[config.mk]
export PLATFORM = asap7
export DESIGN_NAME = display_scanner
export DESIGN_NICKNAME = d
export VERILOG_FILES = /design/src/rtl/display_pkg.sv /design/src/rtl/glyph_rom.sv /design/src/rtl/display_scanner.sv
export SDC_FILE = /design/constraint.sdc
export NUM_CORES = 1
export LEC_CHECK = 0
export BUFFER_PORTS_ARGS = -buffer_cell BUFx3_ASAP7_75t_R
export CAP_MARGIN = 30
export CELL_PAD_IN_SITES_DETAIL_PLACEMENT = 0
export CELL_PAD_IN_SITES_GLOBAL_PLACEMENT = 1
export CORE_ASPECT_RATIO = 0.75
export CORE_MARGIN = 3
export CORE_UTILIZATION = 40
export CORNER = BC
export CTS_BUF_LIST = BUFx4_ASAP7_75t_R BUFx8_ASAP7_75t_R
export CTS_CLUSTER_DIAMETER = 10
export CTS_CLUSTER_SIZE = 25
export DETAILED_ROUTE_END_ITERATION = 10
export PLACE_DENSITY_LB_ADDON = 0.1
export SLEW_MARGIN = 5
export SYNTH_ARGS = -nofsm -noshare
export SYNTH_HDL_FRONTEND = slang
export SYNTH_SLANG_ARGS = --single-unit
[constraint.sdc]
# times in ps, capacitances in fF
create_clock -name clock -period 230 [get_ports clock]
set_input_delay 0 -clock clock [delete_from_list [all_inputs] [get_ports clock]]
set_output_delay 0 -clock clock [all_outputs]
set_load 10 [all_outputs]
[src/rtl/display_pkg.sv]
// -----------------------------------------------------------------------------
// display_pkg
// Shared definitions for the four-digit seven-segment status scanner:
//   - glyph codes used by the frame composer and the glyph ROM
//   - active-high segment patterns, bit 6 = segment a ... bit 0 = segment g
//   - counter widths sized for the largest legal divider values
//   - frame_glyph(): picks the glyph for one digit position of a frame
// -----------------------------------------------------------------------------
package display_pkg;

    // Prescaler must hold SCAN_DIV-1 up to 2^20-1; blink counter up to 1022.
    localparam int PRESCALE_W = 20;
    localparam int BLINK_W    = 10;

    typedef enum logic [3:0] {
        G_0     = 4'd0,
        G_1     = 4'd1,
        G_2     = 4'd2,
        G_3     = 4'd3,
        G_L     = 4'd4,
        G_S     = 4'd5,
        G_P     = 4'd6,
        G_R     = 4'd7,
        G_I     = 4'd8,
        G_D     = 4'd9,
        G_BLANK = 4'd10
    } glyph_e;

    // Lit segments, {a,b,c,d,e,f,g}. The ROM inverts them for the
    // active-low drivers.
    localparam logic [6:0] SEG_0     = 7'b1111110;
    localparam logic [6:0] SEG_1     = 7'b0110000;
    localparam logic [6:0] SEG_2     = 7'b1101101;
    localparam logic [6:0] SEG_3     = 7'b1111001;
    localparam logic [6:0] SEG_L     = 7'b0001110;
    localparam logic [6:0] SEG_S     = 7'b1011011;
    localparam logic [6:0] SEG_P     = 7'b1100111;
    localparam logic [6:0] SEG_R     = 7'b0000101;
    localparam logic [6:0] SEG_I     = 7'b0000110;
    localparam logic [6:0] SEG_D     = 7'b0111101;
    localparam logic [6:0] SEG_BLANK = 7'b0000000;

    // Glyph for digit position idx (3 = leftmost) of a latched frame.
    function automatic glyph_e frame_glyph(
        input logic       page_irr,
        input logic [1:0] level,
        input logic       sprinkler,
        input logic [1:0] idx
    );
        glyph_e g;
        g = G_BLANK;
        if (page_irr) begin
            if (sprinkler) begin
                case (idx)
                    2'd3:    g = G_S;
                    2'd2:    g = G_P;
                    2'd1:    g = G_R;
                    default: g = G_I;
                endcase
            end else begin
                case (idx)
                    2'd3:    g = G_D;
                    2'd2:    g = G_R;
                    2'd1:    g = G_I;
                    default: g = G_P;
                endcase
            end
        end else if (idx == 2'd3) begin
            g = G_L;
        end else if (idx == 2'd0) begin
            case (level)
                2'd0:    g = G_0;
                2'd1:    g = G_1;
                2'd2:    g = G_2;
                default: g = G_3;
            endcase
        end
        return g;
    endfunction

endpackage

[src/rtl/glyph_rom.sv]
// -----------------------------------------------------------------------------
// glyph_rom
// Purely combinational glyph-code to segment decoder.
// Ports:
//   glyph_i  [3:0] glyph code (display_pkg::glyph_e values)
//   seg_n_o  [6:0] active-low segments {a,b,c,d,e,f,g}
// Codes with no glyph assigned decode to all segments off.
// -----------------------------------------------------------------------------
module glyph_rom
    import display_pkg::*;
(
    input  logic [3:0] glyph_i,
    output logic [6:0] seg_n_o
);

    logic [6:0] seg_on;

    always_comb begin
        seg_on = SEG_BLANK;
        case (glyph_i)
            G_0:     seg_on = SEG_0;
            G_1:     seg_on = SEG_1;
            G_2:     seg_on = SEG_2;
            G_3:     seg_on = SEG_3;
            G_L:     seg_on = SEG_L;
            G_S:     seg_on = SEG_S;
            G_P:     seg_on = SEG_P;
            G_R:     seg_on = SEG_R;
            G_I:     seg_on = SEG_I;
            G_D:     seg_on = SEG_D;
            default: seg_on = SEG_BLANK;
        endcase
        seg_n_o = ~seg_on;
    end

endmodule

[src/rtl/display_scanner.sv]
// -----------------------------------------------------------------------------
// display_scanner
// Multiplexes a four-digit, active-low seven-segment display showing either
// the water level page ("L  n") or the irrigation page ("SPrI"/"drIP"), with
// an optional blinking alarm indication.
// Parameters:
//   SCAN_DIV   clock cycles per digit slot (2 .. 2^20)
//   BLINK_DIV  scan ticks per alarm blink half-period (1 .. 1023)
// Ports:
//   clock                 system clock, rising edge
//   reset_n               asynchronous active-low reset
//   encoded_water [1:0]   water level 0..3
//   splinker_mode_on      1 = sprinkler, 0 = dripper
//   alarm                 alarm active
//   selector              0 = water page, 1 = irrigation page
//   segment_a..segment_g  active-low segment drives
//   display_0..display_3  active-low digit enables (display_3 leftmost)
//   displays_point        active-low decimal point
// -----------------------------------------------------------------------------
module display_scanner
    import display_pkg::*;
#(
    parameter int SCAN_DIV  = 50000,
    parameter int BLINK_DIV = 250
) (
    input  logic       clock,
    input  logic       reset_n,
    input  logic [1:0] encoded_water,
    input  logic       splinker_mode_on,
    input  logic       alarm,
    input  logic       selector,
    output logic       segment_a,
    output logic       segment_b,
    output logic       segment_c,
    output logic       segment_d,
    output logic       segment_e,
    output logic       segment_f,
    output logic       segment_g,
    output logic       display_0,
    output logic       display_1,
    output logic       display_2,
    output logic       display_3,
    output logic       displays_point
);

    // Reset: asserted asynchronously, released through two flops so all
    // state leaves reset on the same clean edge.
    logic [1:0] rst_sync_q;

    // Input synchronisers, packed {alarm, selector, encoded_water, mode}.
    logic [4:0] in_meta_q;
    logic [4:0] in_sync_q;

    logic [PRESCALE_W-1:0] presc_q;
    logic [PRESCALE_W-1:0] presc_d;
    logic                  tick;
    logic [1:0]            index_q;
    logic                  started_q;
    logic [BLINK_W-1:0]    blink_cnt_q;
    logic                  blink_phase_q;
    logic                  blink_wrap;

    // Frame latch: only updated when the index wraps 3 -> 0.
    logic       frame_alarm_q;
    logic       frame_page_q;
    logic [1:0] frame_level_q;
    logic       frame_mode_q;
    logic       frame_boundary;
    logic       alarm_d;

    logic       blank;
    glyph_e     glyph_cur;
    logic [6:0] seg_n;

    // Registered outputs.
    logic [6:0] seg_q;
    logic [3:0] en_q;
    logic       dp_q;

    always_comb begin
        tick           = (presc_q == PRESCALE_W'(SCAN_DIV - 1));
        presc_d        = tick ? '0 : presc_q + 1'b1;
        blink_wrap     = (blink_cnt_q == BLINK_W'(BLINK_DIV - 1));
        frame_boundary = tick && (index_q == 2'd3);
        alarm_d        = frame_boundary ? in_sync_q[4] : frame_alarm_q;
        // Dark until the first tick, and during the alarm's dark half-period.
        blank          = !started_q || (frame_alarm_q && blink_phase_q);
        glyph_cur      = frame_glyph(frame_page_q, frame_level_q, frame_mode_q, index_q);
    end

    glyph_rom u_glyph_rom (
        .glyph_i (glyph_cur),
        .seg_n_o (seg_n)
    );

    always_ff @(posedge clock or negedge reset_n) begin
        if (!reset_n) begin
            rst_sync_q <= 2'b00;
        end else begin
            rst_sync_q <= {rst_sync_q[0], 1'b1};
        end
    end

    always_ff @(posedge clock or negedge reset_n) begin
        if (!reset_n) begin
            in_meta_q     <= '0;
            in_sync_q     <= '0;
            presc_q       <= '0;
            index_q       <= 2'd0;
            started_q     <= 1'b0;
            blink_cnt_q   <= '0;
            blink_phase_q <= 1'b0;
            frame_alarm_q <= 1'b0;
            frame_page_q  <= 1'b0;
            frame_level_q <= 2'd0;
            frame_mode_q  <= 1'b0;
            seg_q         <= '1;
            en_q          <= '1;
            dp_q          <= 1'b1;
        end else if (rst_sync_q[1]) begin
            in_meta_q <= {alarm, selector, encoded_water, splinker_mode_on};
            in_sync_q <= in_meta_q;
            presc_q   <= presc_d;

            if (tick) begin
                index_q   <= index_q + 2'd1;
                started_q <= 1'b1;
            end

            if (frame_boundary) begin
                frame_alarm_q <= in_sync_q[4];
                frame_page_q  <= in_sync_q[3];
                frame_level_q <= in_sync_q[2:1];
                frame_mode_q  <= in_sync_q[0];
            end

            // The counter stays cleared on the boundary that raises the alarm,
            // so the first half-period is a full lit one; it clears at once
            // when the alarm drops.
            if (!frame_alarm_q || !alarm_d) begin
                blink_cnt_q   <= '0;
                blink_phase_q <= 1'b0;
            end else if (tick) begin
                if (blink_wrap) begin
                    blink_cnt_q   <= '0;
                    blink_phase_q <= ~blink_phase_q;
                end else begin
                    blink_cnt_q <= blink_cnt_q + 1'b1;
                end
            end

            // Outputs follow the index/phase updated by the previous tick edge.
            en_q  <= blank ? 4'hF : ~(4'b0001 << index_q);
            seg_q <= blank ? 7'h7F : seg_n;
            dp_q  <= !(frame_alarm_q && !blank && (index_q == 2'd0));
        end
    end

    assign segment_a      = seg_q[6];
    assign segment_b      = seg_q[5];
    assign segment_c      = seg_q[4];
    assign segment_d      = seg_q[3];
    assign segment_e      = seg_q[2];
    assign segment_f      = seg_q[1];
    assign segment_g      = seg_q[0];
    assign display_0      = en_q[0];
    assign display_1      = en_q[1];
    assign display_2      = en_q[2];
    assign display_3      = en_q[3];
    assign displays_point = dp_q;

endmodule

Word level (Yosys, flattened, before mapping)
Memory sizes are Yosys's and may differ from the RTL's. Index checks and enable logic that the tools add are counted.

Bits in registers: 63. ROM bits: 112. Output and inout bits: 12. Logic and storage cells: 66. Memories kept: 1.

Memories: (no name shown) (depth 16, bits a word 7, read ports 1, clocked after memory_dff 0, wr ports 0, RTL line glyph_rom.sv:20) `case (glyph_i)`.

Add/sub/neg operators: 3. Equality and inequality tests: 7. Shift operators: 1. Multiplexer cells: 17. Bitwise logic cells: 3. Reductions and logical operators: 19.

Operators with widths (count): 10-bit two-way mux (3); 4-bit case mux with 3 select lines (2); 20-bit by 1-bit adder with 20-bit output (second input constant) (1); 20-bit by 16-bit equality test with 1-bit output (second input constant) (1); 20-bit two-way mux (1); 4-bit two-way mux (5); 10-bit by 1-bit adder with 10-bit output (second input constant) (1); 10-bit by 8-bit equality test with 1-bit output (second input constant) (1); 7-bit two-way mux (1); 7-bit NOT (1); 2-bit equality test (second input constant) (3); 2-bit case mux with 3 select lines (1); 2-bit AND reduction (3); 1-bit logical NOT (5); 2-bit by 1-bit equality test with 1-bit output (second input constant) (2); 1-bit logical AND (4); 2-bit logical NOT (2); 1-bit two-way mux (4); 4-bit NOT (1); 2-bit nonzero test (2); 1-bit by 2-bit left shift with 4-bit output (first input constant) (1); 3-bit AND reduction (1); 2-bit by 1-bit adder with 2-bit output (second input constant) (1); 1-bit logical OR (2); 1-bit NOT (1).

Longest topological paths before layout
Gate-level depths: netlist of the first run. An unclocked memory read counts as a cell.

Depth after elaboration: 8. Depth in mapped cells: 7.

Modules after synthesis
From an unflattened synthesis of the first run, not the netlist that was laid out.

Cell total of the unflattened synthesis: 336. Area total of the unflattened synthesis: 48.508 µm².

By module, submodules not included: display_scanner (instances 1, cells each 306, area each 45.621 µm², seq. area each 23.882 µm²); glyph_rom (instances 1, cells each 30, area each 2.887 µm², seq. area each 0.000 µm²).

Worst setup path before layout of the first run
OpenSTA, ideal clock, no wires.

Kind: reg-to-reg. Start point: register presc_q[0]. End point: register presc_q[16]. Library setup time: 14.7 ps. Arrival: 223.9 ps. Required time: 215.3 ps. Setup slack: -8.6 ps. Cell stages (with the launch flop): 6. Buffers on the path: 0. Period minus slack after synthesis: 238.6 ps. Cell sequence: DFFASRHQNx1 > OR4x2 > OR5x1 > OR5x1 > OR3x2 > XOR2x2.

Cells in the longest elaborated chain, start to end: 2.

RTL lines: from (decl) (RTL line display_scanner.sv:54) `logic [PRESCALE_W-1:0] presc_q;`; from (signal assigned) (RTL line display_scanner.sv:123) `presc_q <= presc_d;`; 20-bit by 1-bit adder with 20-bit output / 20-bit by 16-bit equality test with 1-bit output (equally long branches) (RTL line display_scanner.sv:82, display_scanner.sv:81); 20-bit two-way mux * (RTL line display_scanner.sv:82) `presc_d = tick ? '0 : presc_q + 1'b1;`.

Every way passes the cells marked *; elsewhere a longest branch is shown, timed or not. A chain may end at the register's enable or synchronous reset.

Worst setup path in the final report of the first run
Start point: register presc_q[1]. End point: register presc_q[14].

Same word-level chain as after synthesis.

==> impl_metrics.prom, run 1 <==
# TYPE chip_impl_metric gauge
chip_impl_metric{name="cts_sinks",unit=""} 63
chip_impl_metric{name="grt_max_degree",unit=""} 36
chip_impl_metric{name="antenna_left",unit=""} 0
chip_impl_metric{name="drt_pass1_iterations",unit=""} 4
chip_impl_metric{name="core-area",unit="µm²"} 116.5
chip_impl_metric{name="irDropWorstVdd",unit="mV"} 4.385
chip_impl_info{name="worst_hold_startpoint",value="splinker_mode_on"} 1
chip_impl_info{name="worstSetupStartpointType",value="flop"} 1
chip_impl_metric{name="worst_hold_slack",unit="ps"} 9.702
chip_impl_metric{name="ioPinCount",unit=""} 19
chip_impl_metric{name="layout_cells_excl_fill",unit=""} 533
chip_impl_info{name="tritoncts",value="built"} 1
chip_impl_metric{name="clk_pin_slew_worst_paths",unit="ps"} 18
chip_impl_metric{name="worstPathMaxFanout",unit=""} 4
chip_impl_metric{name="slew_violations",unit=""} 0
chip_impl_metric{name="grt_overflow",unit=""} 0
chip_impl_metric{name="diodes",unit=""} 0
chip_impl_metric{name="synth_seq_cells",unit=""} 63
chip_impl_metric{name="final_min_period_over_clock_period",unit=""} 0.9685
chip_impl_metric{name="setup_viol_count_final",unit=""} 0
chip_impl_metric{name="count_of_routing_violations_after_the_opening_detailed_route_iteration",unit=""} 90
chip_impl_info{name="end_kind",value="flop"} 1
chip_impl_metric{name="row_count",unit=""} 34
chip_impl_info{name="outcome",value="finished clean"} 1
chip_impl_metric{name="die-height",unit="µm"} 15.55
chip_impl_metric{name="cts-htree-levels",unit=""} 3
chip_impl_info{name="synth_comb_area_leader",value="simple AND/OR/NAND/NOR gates"} 1
chip_impl_metric{name="overall_track_demand_over_capacity_in_global_routing",unit=""} 0.04256
chip_impl_metric{name="synth_fa_ha_area_frac",unit=""} 0
chip_impl_metric{name="post_synth_instance_area",unit="µm²"} 48.64
chip_impl_metric{name="first_global_vias",unit=""} 3122
chip_impl_metric{name="power_density",unit="nW/µm²"} 13500
chip_impl_metric{name="tritoncts_buffers",unit=""} 9
chip_impl_metric{name="dp.cells",unit=""} 490
chip_impl_metric{name="dpl.hpwl",unit="µm"} 711.7
chip_impl_metric{name="cellLeakagePower",unit="nW"} 32.73
chip_impl_info{name="timing_worst_setup_path_type",value="reg -> reg"} 1
chip_impl_info{name="hold_path_class",value="in -> reg"} 1
chip_impl_metric{name="remaining_drc_errors",unit=""} 0
chip_impl_metric{name="syn_area_per_cell",unit="µm²"} 0.1478
chip_impl_metric{name="initial_core_util",unit=""} 0.4175
chip_impl_metric{name="timing.max_slew.rel_slack",unit=""} 0.5106
chip_impl_metric{name="cp_data_required_time",unit="ps"} 263
chip_impl_metric{name="final_nets",unit=""} 467
chip_impl_metric{name="cts-root-to-sink-buffers",unit=""} 2
chip_impl_metric{name="reg2reg_setup_slack",unit="ps"} 7
chip_impl_metric{name="synthCells",unit=""} 329
chip_impl_metric{name="sequential_fraction_of_the_synthesis_area",unit=""} 0.4910
chip_impl_metric{name="synth_simple_gate_area_frac",unit=""} 0.2329
chip_impl_metric{name="floorplan.die.width",unit="µm"} 18.73
chip_impl_metric{name="compound_gate_portion_of_the_synthesized_area",unit=""} 0.1637
chip_impl_metric{name="port_buffers",unit=""} 18
chip_impl_info{name="cts.root.buffer_cell",value="BUFx4_ASAP7_75t_R"} 1
chip_impl_metric{name="die_outline_area",unit="µm²"} 291.3
chip_impl_metric{name="area.growth.synth_to_final",unit="%"} 22.69
chip_impl_metric{name="hold-path-cell-count",unit=""} 6
chip_impl_metric{name="final.min_clock_period",unit="ps"} 222.8
chip_impl_info{name="rr_endpoint",value="presc_q[14]"} 1
chip_impl_metric{name="hold_violations_final",unit=""} 0
chip_impl_metric{name="route.m4.wl",unit="µm"} 68
chip_impl_metric{name="timing.fmax",unit="MHz"} 4489
chip_impl_metric{name="route.m3.wl",unit="µm"} 431
chip_impl_metric{name="post_synth_xor_area_fraction",unit=""} 0.04946
chip_impl_metric{name="detailed_routing_wirelength_on_m2",unit="µm"} 465
chip_impl_metric{name="post_cts_resized",unit=""} 0
chip_impl_metric{name="routed_wl",unit="µm"} 984
chip_impl_metric{name="yosysUniqueCellTypes",unit=""} 34
chip_impl_metric{name="grt_pass1_wl",unit="µm"} 1591
chip_impl_metric{name="detail_route.wl_per_cell",unit="µm"} 1.846
chip_impl_metric{name="worst_skew_pair.late_latency",unit="ps"} 47
chip_impl_metric{name="maxCapViolCount",unit=""} 0
chip_impl_info{name="r2r_start",value="presc_q[1]"} 1
chip_impl_metric{name="vias",unit=""} 3434
chip_impl_info{name="setup_repair_after_global_routing_missed_its_margin",value="false"} 1
chip_impl_metric{name="post_route_cells_drive_above_1_share",unit=""} 0.3398
chip_impl_metric{name="yosysWarnings",unit=""} 1
chip_impl_metric{name="gp_congestion",unit=""} 0.5523
chip_impl_metric{name="worst_slew_pin_slew",unit="ps"} 156.6
chip_impl_metric{name="fin_skew",unit="ps"} 3.234
chip_impl_metric{name="total_power",unit="W"} 0.0008057
chip_impl_metric{name="worst-r2r-cell-count",unit=""} 6
chip_impl_metric{name="route.detailed.vias_per_inst",unit=""} 6.443
chip_impl_metric{name="cp_data_arrival_time",unit="ps"} 255
chip_impl_info{name="hold_path_end",value="in_meta_q[0]"} 1
-- per-stage QoR --
step                TNS [ps]  area [µm²]  setup slack (ps)    util
floorplan             -4.045       51.39            -4.045       -
global placement           0       56.24             12.66  0.4827
detailed placement         0       56.24             9.031  0.4827
CTS                        0       59.59             5.443  0.5115
global route               0       59.68            0.4898  0.5123
finish                     0       59.68             7.242  0.5123
-- report_power, final --
part           internal (W)  switching (W)  total, W
Clock              0.000116       0.000161  0.000277
Sequential         0.000326      0.0000186  0.000345
Combinational     0.0000968      0.0000873  0.000184
-- state kept, by name, summed over array words and instances (netlist names) --
| signal | flops |
|---|---|
| displays_point | 1 |
| index_q | 2 |
| frame_page_q | 1 |
| frame_level_q | 2 |
| rst_sync_q | 2 |
| frame_mode_q | 1 |
| in_meta_q | 5 |
| started_q | 1 |
| frame_alarm_q | 1 |
| in_sync_q | 5 |
| blink_phase_q | 1 |
| presc_q | 20 |
| blink_cnt_q | 10 |
| en_q | 4 |
| seg_q | 7 |
-- metal layers --
metal,global-route usage,share of wire,vias to the layer above
M1,-,-,1323
M2,0.1095,0.47,1953
M3,0.07350,0.44,138
M4,0.01591,0.069,20
M5,0.009429,0.020,0
M6,0,0,0
M7,0,0,-
-- cells by family (layout without fill, tap and decap cells) --
group | after synthesis | after routing
AND/OR/NAND/NOR | 117 | 117
AO/OA/AOI/OAI | 72 | 72
flip-flops | 63 | 63
buffers and inverters | 61 | 134
XOR/XNOR | 15 | 15
other | 1 | 64
-- synth_stat cells (all sizes together) --
| cell type | count | share of area |
|---|---|---|
| AND2 | 14 | 0.025 |
| AND3 | 8 | 0.014 |
| AND4 | 5 | 0.010 |
| AND5 | 5 | 0.012 |
| AO21 | 21 | 0.038 |
| AO22 | 1 | 0.0027 |
| AO221 | 2 | 0.0060 |
| AO31 | 1 | 0.0048 |
| AO32 | 4 | 0.0096 |
| AOI21 | 3 | 0.0072 |
| AOI22 | 6 | 0.018 |
| BUF | 12 | 0.018 |
| DFFASRHQN | 63 | 0.49 |
| INV | 49 | 0.044 |
| NAND2 | 19 | 0.034 |
| NAND3 | 2 | 0.0066 |
| NOR2 | 12 | 0.022 |
| NOR3 | 3 | 0.0099 |
| OA21 | 17 | 0.036 |
| OA211 | 7 | 0.017 |
| OA22 | 1 | 0.0030 |
| OAI21 | 8 | 0.019 |
| OAI22 | 1 | 0.0030 |
| OR2 | 11 | 0.020 |
| OR3 | 22 | 0.043 |
| OR4 | 12 | 0.025 |
| OR5 | 4 | 0.0096 |
| TIEHI | 1 | 0.00090 |
| XNOR2 | 4 | 0.013 |
| XOR2 | 11 | 0.036 |
-- placed cells by master, fill, tap and decap left out, drive strengths merged --
cell / count
BUF: 79
TIEHI: 64
DFFASRHQN: 63
INV: 55
OR3: 22
AO21: 21
NAND2: 19
OA21: 17
AND2: 14
NOR2: 12
OR4: 12
XOR2: 11
OR2: 11
AND3: 8
OAI21: 8
OA211: 7
AOI22: 6
AND5: 5
AND4: 5
XNOR2: 4
OR5: 4
AO32: 4
NOR3: 3
AOI21: 3
NAND3: 2
AO221: 2
AO31: 1
OA22: 1
OAI22: 1
AO22: 1
-- area by class of cell --
cell class,count,area (µm²)
Clock buffer,10,1.021
Clock inverter,6,0.4374
Fill cell,659,56.82
Inverter,49,2.143
Multi-Input combinational cell,204,21.70
Sequential cell,63,23.88
Tap cell,68,1.983
Tie cell,64,2.799
Timing Repair Buffer,69,5.715
-- what timing repair did --
action / in CTS / in global routing
hold buffers: 26 / 0
endpoints found under the setup margin: 0 / 1
hold endpoints to repair: 40 / 0
setup buffers: 0 / 1
-- how the worst max path moves through the flow --
| stage | endpoint | slack, ps | startpoint |
|---|---|---|---|
| finish | presc_q[14] | 7 | presc_q[1] |
| global route | presc_q[14] | 0.5 | presc_q[3] |
| CTS | presc_q[16] | 5 | presc_q[3] |
| detailed placement | presc_q[16] | 9 | presc_q[3] |
| global placement | presc_q[16] | 13 | presc_q[1] |
| floorplan | presc_q[16] | -4 | presc_q[0] |
-- critical path: stages, from the launching register on --
cell                     delay [ps]
DFFASRHQNx1_ASAP7_75t_R          44
OR4x2_ASAP7_75t_R                34
OR5x1_ASAP7_75t_R                40
OR5x1_ASAP7_75t_R                35
BUFx3_ASAP7_75t_R                17
XOR2x2_ASAP7_75t_R               23
AND2x2_ASAP7_75t_R               14
Note: power is estimated with default switching activity, not from simulation.
==> run 2: changes to the inputs <==
clock period = 270 ps   (was 230 ps; I/O delays follow)
==> impl_metrics.prom, run 2 (same netlist as run 1, synthesis figures left out) <==
# TYPE chip_impl_metric gauge
chip_impl_info{name="outcome",value="finished clean"} 1
chip_impl_metric{name="hold_violations_final",unit=""} 0
chip_impl_metric{name="intPower",unit="W"} 0.0004599
chip_impl_metric{name="first_global_vias",unit=""} 2989
chip_impl_metric{name="cts-htree-levels",unit=""} 3
chip_impl_metric{name="clk_pin_slew_worst_paths",unit="ps"} 17
chip_impl_metric{name="maxCapViolCount",unit=""} 0
chip_impl_info{name="setup_repair_after_global_routing_missed_its_margin",value="false"} 1
chip_impl_metric{name="routed_wl",unit="µm"} 979
chip_impl_metric{name="final.min_clock_period",unit="ps"} 237.7
chip_impl_metric{name="ioPinCount",unit=""} 19
chip_impl_info{name="cts.root.buffer_cell",value="BUFx4_ASAP7_75t_R"} 1
chip_impl_metric{name="setup_viol_count_final",unit=""} 0
chip_impl_metric{name="cts_sinks",unit=""} 63
chip_impl_metric{name="row_count",unit=""} 34
chip_impl_metric{name="fin_skew",unit="ps"} 3.040
chip_impl_metric{name="antenna_left",unit=""} 0
chip_impl_metric{name="cellLeakagePower",unit="nW"} 30.79
chip_impl_info{name="hold_path_class",value="in -> async"} 1
chip_impl_info{name="worstSetupStartpointType",value="flop"} 1
chip_impl_metric{name="grt_max_degree",unit=""} 42
chip_impl_metric{name="remaining_drc_errors",unit=""} 0
chip_impl_info{name="tritoncts",value="built"} 1
chip_impl_metric{name="power_density",unit="nW/µm²"} 11670
chip_impl_metric{name="irDropWorstVdd",unit="mV"} 3.252
chip_impl_metric{name="dpl.hpwl",unit="µm"} 664.5
chip_impl_metric{name="timing.fmax",unit="MHz"} 4206
chip_impl_info{name="largest_registers_ranked_by_flip_flop_count",value="presc_q: 20 flops, blink_cnt_q: 10 flops, seg_q: 7 flops"} 1
chip_impl_info{name="timing_worst_setup_path_type",value="reg -> reg"} 1
chip_impl_metric{name="overall_track_demand_over_capacity_in_global_routing",unit=""} 0.04159
chip_impl_metric{name="diodes",unit=""} 0
chip_impl_metric{name="fillers",unit=""} 599
chip_impl_metric{name="worstPathMaxFanout",unit=""} 5
chip_impl_info{name="largest-register",value="presc_q"} 1
chip_impl_metric{name="area.growth.synth_to_final",unit="%"} 19.69
chip_impl_metric{name="share_clk_of_total_power",unit=""} 0.381
chip_impl_metric{name="detail_route.wl_per_cell",unit="µm"} 1.905
chip_impl_metric{name="worst_skew_pair.late_latency",unit="ps"} 46
chip_impl_metric{name="die-height",unit="µm"} 15.55
chip_impl_metric{name="worst_slew_pin_slew",unit="ps"} 131.6
chip_impl_metric{name="post_cts.repair.setup_buffers",unit=""} 0
chip_impl_metric{name="final_min_period_over_clock_period",unit=""} 0.8805
chip_impl_metric{name="final_nets",unit=""} 448
chip_impl_metric{name="cts-root-to-sink-buffers",unit=""} 2
chip_impl_metric{name="max_reg_flops",unit=""} 20
chip_impl_metric{name="sw_frac_of_total",unit=""} 0.3233
chip_impl_metric{name="grt_overflow",unit=""} 0
chip_impl_metric{name="switchingPower",unit="W"} 0.0002197
chip_impl_metric{name="tritoncts_buffers",unit=""} 9
chip_impl_metric{name="cp_data_arrival_time",unit="ps"} 271
chip_impl_metric{name="die_outline_area",unit="µm²"} 291.3
chip_impl_metric{name="combPwrFrac",unit=""} 0.171
chip_impl_metric{name="core-area",unit="µm²"} 116.5
chip_impl_metric{name="initial_core_util",unit=""} 0.4175
chip_impl_metric{name="timing.max_slew.rel_slack",unit=""} 0.5887
chip_impl_info{name="layout.cells.most_common",value="TIEHIx1_ASAP7_75t_R"} 1
chip_impl_metric{name="port_buffers",unit=""} 18
chip_impl_info{name="most-common-layout-cells",value="64 x TIEHIx1_ASAP7_75t_R, 63 x DFFASRHQNx1_ASAP7_75t_R, 49 x INVx1_ASAP7_75t_R, 25 x BUFx2_ASAP7_75t_R, 24 x BUFx3_ASAP7_75t_R"} 1
chip_impl_metric{name="route.detailed.vias_per_inst",unit=""} 6.549
chip_impl_metric{name="drt_pass1_iterations",unit=""} 4
chip_impl_metric{name="post-route-util",unit=""} 0.4998
chip_impl_metric{name="timing.setup.tns",unit="ps"} 0
chip_impl_metric{name="slew_violations",unit=""} 0
chip_impl_metric{name="gp_congestion",unit=""} 0.5445
chip_impl_metric{name="seqPwrFrac",unit=""} 0.447
chip_impl_metric{name="vias",unit=""} 3366
chip_impl_info{name="end_kind",value="flop"} 1
chip_impl_metric{name="count_of_routing_violations_after_the_opening_detailed_route_iteration",unit=""} 58
chip_impl_metric{name="floorplan.die.width",unit="µm"} 18.73
chip_impl_metric{name="cp_data_required_time",unit="ps"} 303
chip_impl_metric{name="post_route_cells_drive_above_1_share",unit=""} 0.3117
chip_impl_metric{name="grt_pass1_wl",unit="µm"} 1558
## run 2: cell count changes in the layout (fill, tap and decap cells not counted), sizes merged
cell and delta:
INV -1, BUF -18
## run 2: per-layer routing
metal / global-route usage / vias up / share of wire / wire (µm)
M2: 0.1071 / 1929 / 0.47 / 460
M5: 0.01093 / 0 / 0.023 / 23
M1: - / 1285 / - / -
M3: 0.06943 / 129 / 0.44 / 430
M4: 0.01686 / 23 / 0.066 / 65
M6: 0 / 0 / 0 / 0
M7: 0 / - / 0 / 0
## run 2: layout make-up
cell class | instances | area, µm² | share of cell area
sequential | 63 | 23.88 | 0.4102
multi-input combinational | 204 | 21.70 | 0.3727
timing repair buffer | 50 | 4.068 | 0.06987
tie | 64 | 2.799 | 0.04808
inverter | 49 | 2.143 | 0.03681
tap | 68 | 1.983 | 0.03406
clock buffer | 11 | 1.268 | 0.02179
clock inverter | 5 | 0.3791 | 0.006511
## run 2: path summary, 6_finish.rpt
kind / to / slack, ps / depth (start not counted) / start
worst max register to register: presc_q[19] / 32 / 6 / presc_q[0]
max in group asynchronous: index_q[1] / 215 / 5 / reset_n
min in group clock: in_meta_q[3] / 10 / 6 / selector
worst max-delay path: presc_q[19] / 32 / 6 / presc_q[0]
worst min register to register: rst_sync_q[1] / 31 / 1 / rst_sync_q[0]
worst min-delay path: rst_sync_q[0] / 0.8 / 5 / reset_n
## run 2: what timing repair did
item,CTS,global route
hold buffers,25,0
resized for setup,0,0
hold endpoints to repair,54,0
## run 2: critical path, stage by stage (launching register included)
cell,delay (ps)
DFFASRHQNx1_ASAP7_75t_R,52
OR4x2_ASAP7_75t_R,39
OR5x1_ASAP7_75t_R,36
BUFx3_ASAP7_75t_R,18
OR3x2_ASAP7_75t_R,28
OR3x1_ASAP7_75t_R,25
XOR2x2_ASAP7_75t_R,25
## run 2: power groups by stage
stage               Combinational (W)  Clock, W  Sequential, W
global placement             0.000107         0       0.000311
floorplan                   0.0000903         0       0.000308
CTS                          0.000117  0.000265       0.000304
global route                 0.000123  0.000276       0.000306
finish                       0.000117  0.000259       0.000304
detailed placement           0.000107         0       0.000311
## run 2: metrics by stage
stage | hold slack, ps | setup slack [ps] | cell area (µm²) | power (W) | cells
2_1_floorplan | -25.79 | 31.43 | 51.39 | 0.0003983 | 392
6_report | 0.7625 | 32.27 | 58.22 | 0.0006797 | 514
5_1_grt | 2.124 | 25.56 | 58.22 | 0.0007051 | 514
4_1_cts | 0.07890 | 31.19 | 58.22 | 0.0006855 | 514
3_5_place_dp | 13.27 | 34.23 | 54.75 | 0.0004179 | 473
3_3_place_gp | 13.15 | 35.64 | 54.75 | 0.0004172 | 473
==> run 3: changes to the inputs <==
BUFFER_PORTS_ARGS = unset   (was -buffer_cell BUFx3_ASAP7_75t_R)
CORE_MARGIN = unset   (was 3)
DONT_BUFFER_PORTS = 1   (was unset)
SYNTH_HIERARCHICAL = 1   (was unset)
SYNTH_MINIMUM_KEEP_SIZE = 0   (was unset)
==> impl_metrics.prom, run 3 <==
# TYPE chip_impl_metric gauge
chip_impl_info{name="outcome",value="finished clean"} 1
chip_impl_info{name="setup_repair_after_global_routing_missed_its_margin",value="false"} 1
chip_impl_metric{name="final_min_period_over_clock_period",unit=""} 0.9192
chip_impl_metric{name="vias",unit=""} 3134
chip_impl_metric{name="sequential_fraction_of_the_synthesis_area",unit=""} 0.4923
chip_impl_info{name="layout.cells.most_common",value="TIEHIx1_ASAP7_75t_R"} 1
chip_impl_info{name="largest_registers_ranked_by_flip_flop_count",value="presc_q: 20 flops, blink_cnt_q: 10 flops, seg_q: 7 flops"} 1
chip_impl_metric{name="max_reg_flops",unit=""} 20
chip_impl_metric{name="route.detailed.vias_per_inst",unit=""} 6.169
chip_impl_metric{name="synth_top_cell_area_share",unit=""} 0.4923
chip_impl_metric{name="placed_cell_area",unit="µm²"} 52.60
chip_impl_metric{name="timing.fmax",unit="MHz"} 4029
chip_impl_metric{name="cellLeakagePower",unit="nW"} 28.77
chip_impl_metric{name="antenna_left",unit=""} 0
chip_impl_metric{name="synthCells",unit=""} 336
chip_impl_info{name="synthMostInstantiatedCell",value="DFFASRHQNx1_ASAP7_75t_R"} 1
chip_impl_info{name="cts.root.buffer_cell",value="BUFx4_ASAP7_75t_R"} 1
chip_impl_metric{name="hold_violations_final",unit=""} 0
chip_impl_info{name="timing_worst_setup_path_type",value="reg -> reg"} 1
chip_impl_info{name="end_kind",value="flop"} 1
chip_impl_metric{name="core-area",unit="µm²"} 119.4
chip_impl_info{name="synth.top_cells.by_count",value="63 x DFFASRHQNx1_ASAP7_75t_R, 56 x INVx1_ASAP7_75t_R, 22 x OA21x2_ASAP7_75t_R"} 1
chip_impl_metric{name="worst_hold_slack",unit="ps"} 1.180
chip_impl_metric{name="port_buffers",unit=""} 0
chip_impl_metric{name="layout_cells_excl_fill",unit=""} 508
chip_impl_metric{name="fillers",unit=""} 644
chip_impl_metric{name="cts-root-to-sink-buffers",unit=""} 2
chip_impl_metric{name="clk_pin_slew_worst_paths",unit="ps"} 16
chip_impl_info{name="hold_path_class",value="in -> async"} 1
chip_impl_metric{name="syn_area_per_cell",unit="µm²"} 0.1444
chip_impl_metric{name="initial_core_util",unit=""} 0.4062
chip_impl_metric{name="first_global_vias",unit=""} 2872
chip_impl_metric{name="overall_track_demand_over_capacity_in_global_routing",unit=""} 0.06285
chip_impl_metric{name="ioPinCount",unit=""} 19
chip_impl_metric{name="cp_data_required_time",unit="ps"} 302
chip_impl_metric{name="floorplan.die.width",unit="µm"} 14.72
chip_impl_info{name="most-common-layout-cells",value="64 x TIEHIx1_ASAP7_75t_R, 63 x DFFASRHQNx1_ASAP7_75t_R, 56 x INVx1_ASAP7_75t_R, 31 x BUFx2_ASAP7_75t_R, 22 x OA21x2_ASAP7_75t_R"} 1
chip_impl_metric{name="count_of_routing_violations_after_the_opening_detailed_route_iteration",unit=""} 108
chip_impl_metric{name="cp_data_arrival_time",unit="ps"} 280
chip_impl_metric{name="post_route_cells_drive_above_1_share",unit=""} 0.2900
chip_impl_metric{name="multi_input_comb_area",unit="µm²"} 20.73
chip_impl_metric{name="timing.setup.tns",unit="ps"} 0
chip_impl_info{name="tritoncts",value="built"} 1
chip_impl_metric{name="area.growth.synth_to_final",unit="%"} 17.04
chip_impl_metric{name="post_synth_instance_area",unit="µm²"} 48.51
chip_impl_metric{name="grt_pass1_wl",unit="µm"} 1365
chip_impl_metric{name="gp_congestion",unit=""} 0.5403
chip_impl_metric{name="detailed_routing_wirelength_on_m2",unit="µm"} 399
chip_impl_metric{name="cts_sinks",unit=""} 63
chip_impl_metric{name="final.min_clock_period",unit="ps"} 248.2
chip_impl_info{name="worstSetupStartpointType",value="flop"} 1
chip_impl_metric{name="synth_seq_cells",unit=""} 63
chip_impl_metric{name="post_cts.repair.setup_buffers",unit=""} 0
chip_impl_metric{name="detail_route.wl_per_cell",unit="µm"} 1.652
chip_impl_metric{name="remaining_drc_errors",unit=""} 0
chip_impl_metric{name="diodes",unit=""} 0
chip_impl_metric{name="die-height",unit="µm"} 11.54
chip_impl_metric{name="timing.max_slew.rel_slack",unit=""} 0.7215
chip_impl_info{name="synth_area_leaders",value="DFFASRHQNx1_ASAP7_75t_R 49%, INVx1_ASAP7_75t_R 5.0%, OA21x2_ASAP7_75t_R 4.6%"} 1
chip_impl_metric{name="tritoncts_buffers",unit=""} 9
chip_impl_metric{name="drt_pass1_iterations",unit=""} 4
chip_impl_metric{name="seqCellArea",unit="µm²"} 23.88
chip_impl_metric{name="postLayoutCellArea",unit="µm²"} 56.77
chip_impl_metric{name="route.m3.wl",unit="µm"} 382
chip_impl_metric{name="worstPathMaxFanout",unit=""} 6
chip_impl_metric{name="maxCapViolCount",unit=""} 0
chip_impl_metric{name="dpl.hpwl",unit="µm"} 563
chip_impl_metric{name="die_outline_area",unit="µm²"} 169.8
chip_impl_metric{name="fin_skew",unit="ps"} 2.994
chip_impl_metric{name="setup_viol_count_final",unit=""} 0
chip_impl_metric{name="final_nets",unit=""} 440
chip_impl_metric{name="worst_skew_pair.late_latency",unit="ps"} 46
chip_impl_metric{name="grt_max_degree",unit=""} 64
chip_impl_metric{name="yosysWarnings",unit=""} 33
chip_impl_metric{name="routed_wl",unit="µm"} 839
chip_impl_metric{name="row_count",unit=""} 35
chip_impl_metric{name="grt_overflow",unit=""} 0
chip_impl_metric{name="power_density",unit="nW/µm²"} 12150
chip_impl_metric{name="dp.cells",unit=""} 460
chip_impl_metric{name="irDropWorstVdd",unit="mV"} 4.271
chip_impl_metric{name="worst_slew_pin_slew",unit="ps"} 89.12
chip_impl_metric{name="worst-r2r-cell-count",unit=""} 5
chip_impl_metric{name="yosysUniqueCellTypes",unit=""} 31
chip_impl_metric{name="post-route-util",unit=""} 0.4755
chip_impl_metric{name="ys_async_sr_fraction",unit=""} 1.000
chip_impl_metric{name="route.m4.wl",unit="µm"} 44
chip_impl_info{name="yosys_most_used_dff",value="DFFASRHQNx1_ASAP7_75t_R"} 1
chip_impl_metric{name="slew_violations",unit=""} 0
chip_impl_info{name="largest-register",value="presc_q"} 1
chip_impl_metric{name="cts-htree-levels",unit=""} 3
chip_impl_info{name="yosys.area.top_type",value="DFFASRHQNx1_ASAP7_75t_R"} 1
## run 3: changes by cell type in the layout (fill, tap and decap cells not counted), moves of 4 or more
cell	previous run	this run
BUFx2_ASAP7_75t_R	25	31
AO21x1_ASAP7_75t_R	21	17
AND3x1_ASAP7_75t_R	8	15
OR3x1_ASAP7_75t_R	16	12
INVx1_ASAP7_75t_R	49	56
BUFx3_ASAP7_75t_R	24	7
OA21x2_ASAP7_75t_R	17	22
AOI21x1_ASAP7_75t_R	3	8
## run 3: per-layer routing
metal  share of wire  GRT usage
M3              0.46     0.1153
M6                 0          0
M7                 0          0
M5             0.014    0.01338
M2              0.48     0.1573
M4             0.052    0.02441
## run 3: cell type report
cell class | instances | share of cell area
clock inverter | 5 | 0.006934
timing repair buffer | 39 | 0.05624
sequential | 63 | 0.4206
tie | 64 | 0.04931
tap | 70 | 0.03595
inverter | 57 | 0.04468
clock buffer | 11 | 0.02106
multi-input combinational | 199 | 0.3652
## run 3: kinds of logic after synthesis
logic type                 share of synthesized area
xor gates and xnor gates                     0.05290
DFF                                           0.4923
AOI/OAI and AO/OA                             0.1704
adders and majority gates                   0.002705
other                                      0.0009017
and+or+nand+nor                               0.2014
buffers and inverters                        0.07935
## run 3: path summary, 6_finish.rpt
kind	start	end	slack, ps
max	presc_q[6]	presc_q[19]	22
min	reset_n	presc_q[11]	1
max reg2reg	presc_q[6]	presc_q[19]	22
min reg2reg	rst_sync_q[0]	rst_sync_q[1]	32
max in group asynchronous	reset_n	seg_q[6]	235
min in group clock	encoded_water[0]	in_meta_q[1]	12
## run 3: worst max-delay path: stages (launching register included)
cell and delay, ps:
DFFASRHQNx1_ASAP7_75t_R 53, OR4x1_ASAP7_75t_R 36, OR4x1_ASAP7_75t_R 33, OR5x1_ASAP7_75t_R 48, OR5x1_ASAP7_75t_R 37, XOR2x2_ASAP7_75t_R 25
## run 3: metrics by stage
stage	total power (W)	setup WS [ps]
after floorplan	0.0004119	32.94
after global placement	0.0004245	27.78
after detailed placement	0.0004253	25.42
after CTS	0.0006924	22.52
after global routing	0.0007154	16.23
final	0.0006897	21.81
## run 3: power breakdown
part / switching, W / total (W) / internal (W)
clock: 0.000135 / 0.000250 / 0.000114
combinational: 0.0000603 / 0.000132 / 0.0000715
sequential: 0.0000262 / 0.000308 / 0.000282
## run 3: repair_timing
item                      in CTS  in global routing
gates resized for setup        0                  0
hold buffers                  26                  5
hold endpoints to repair      68                 27
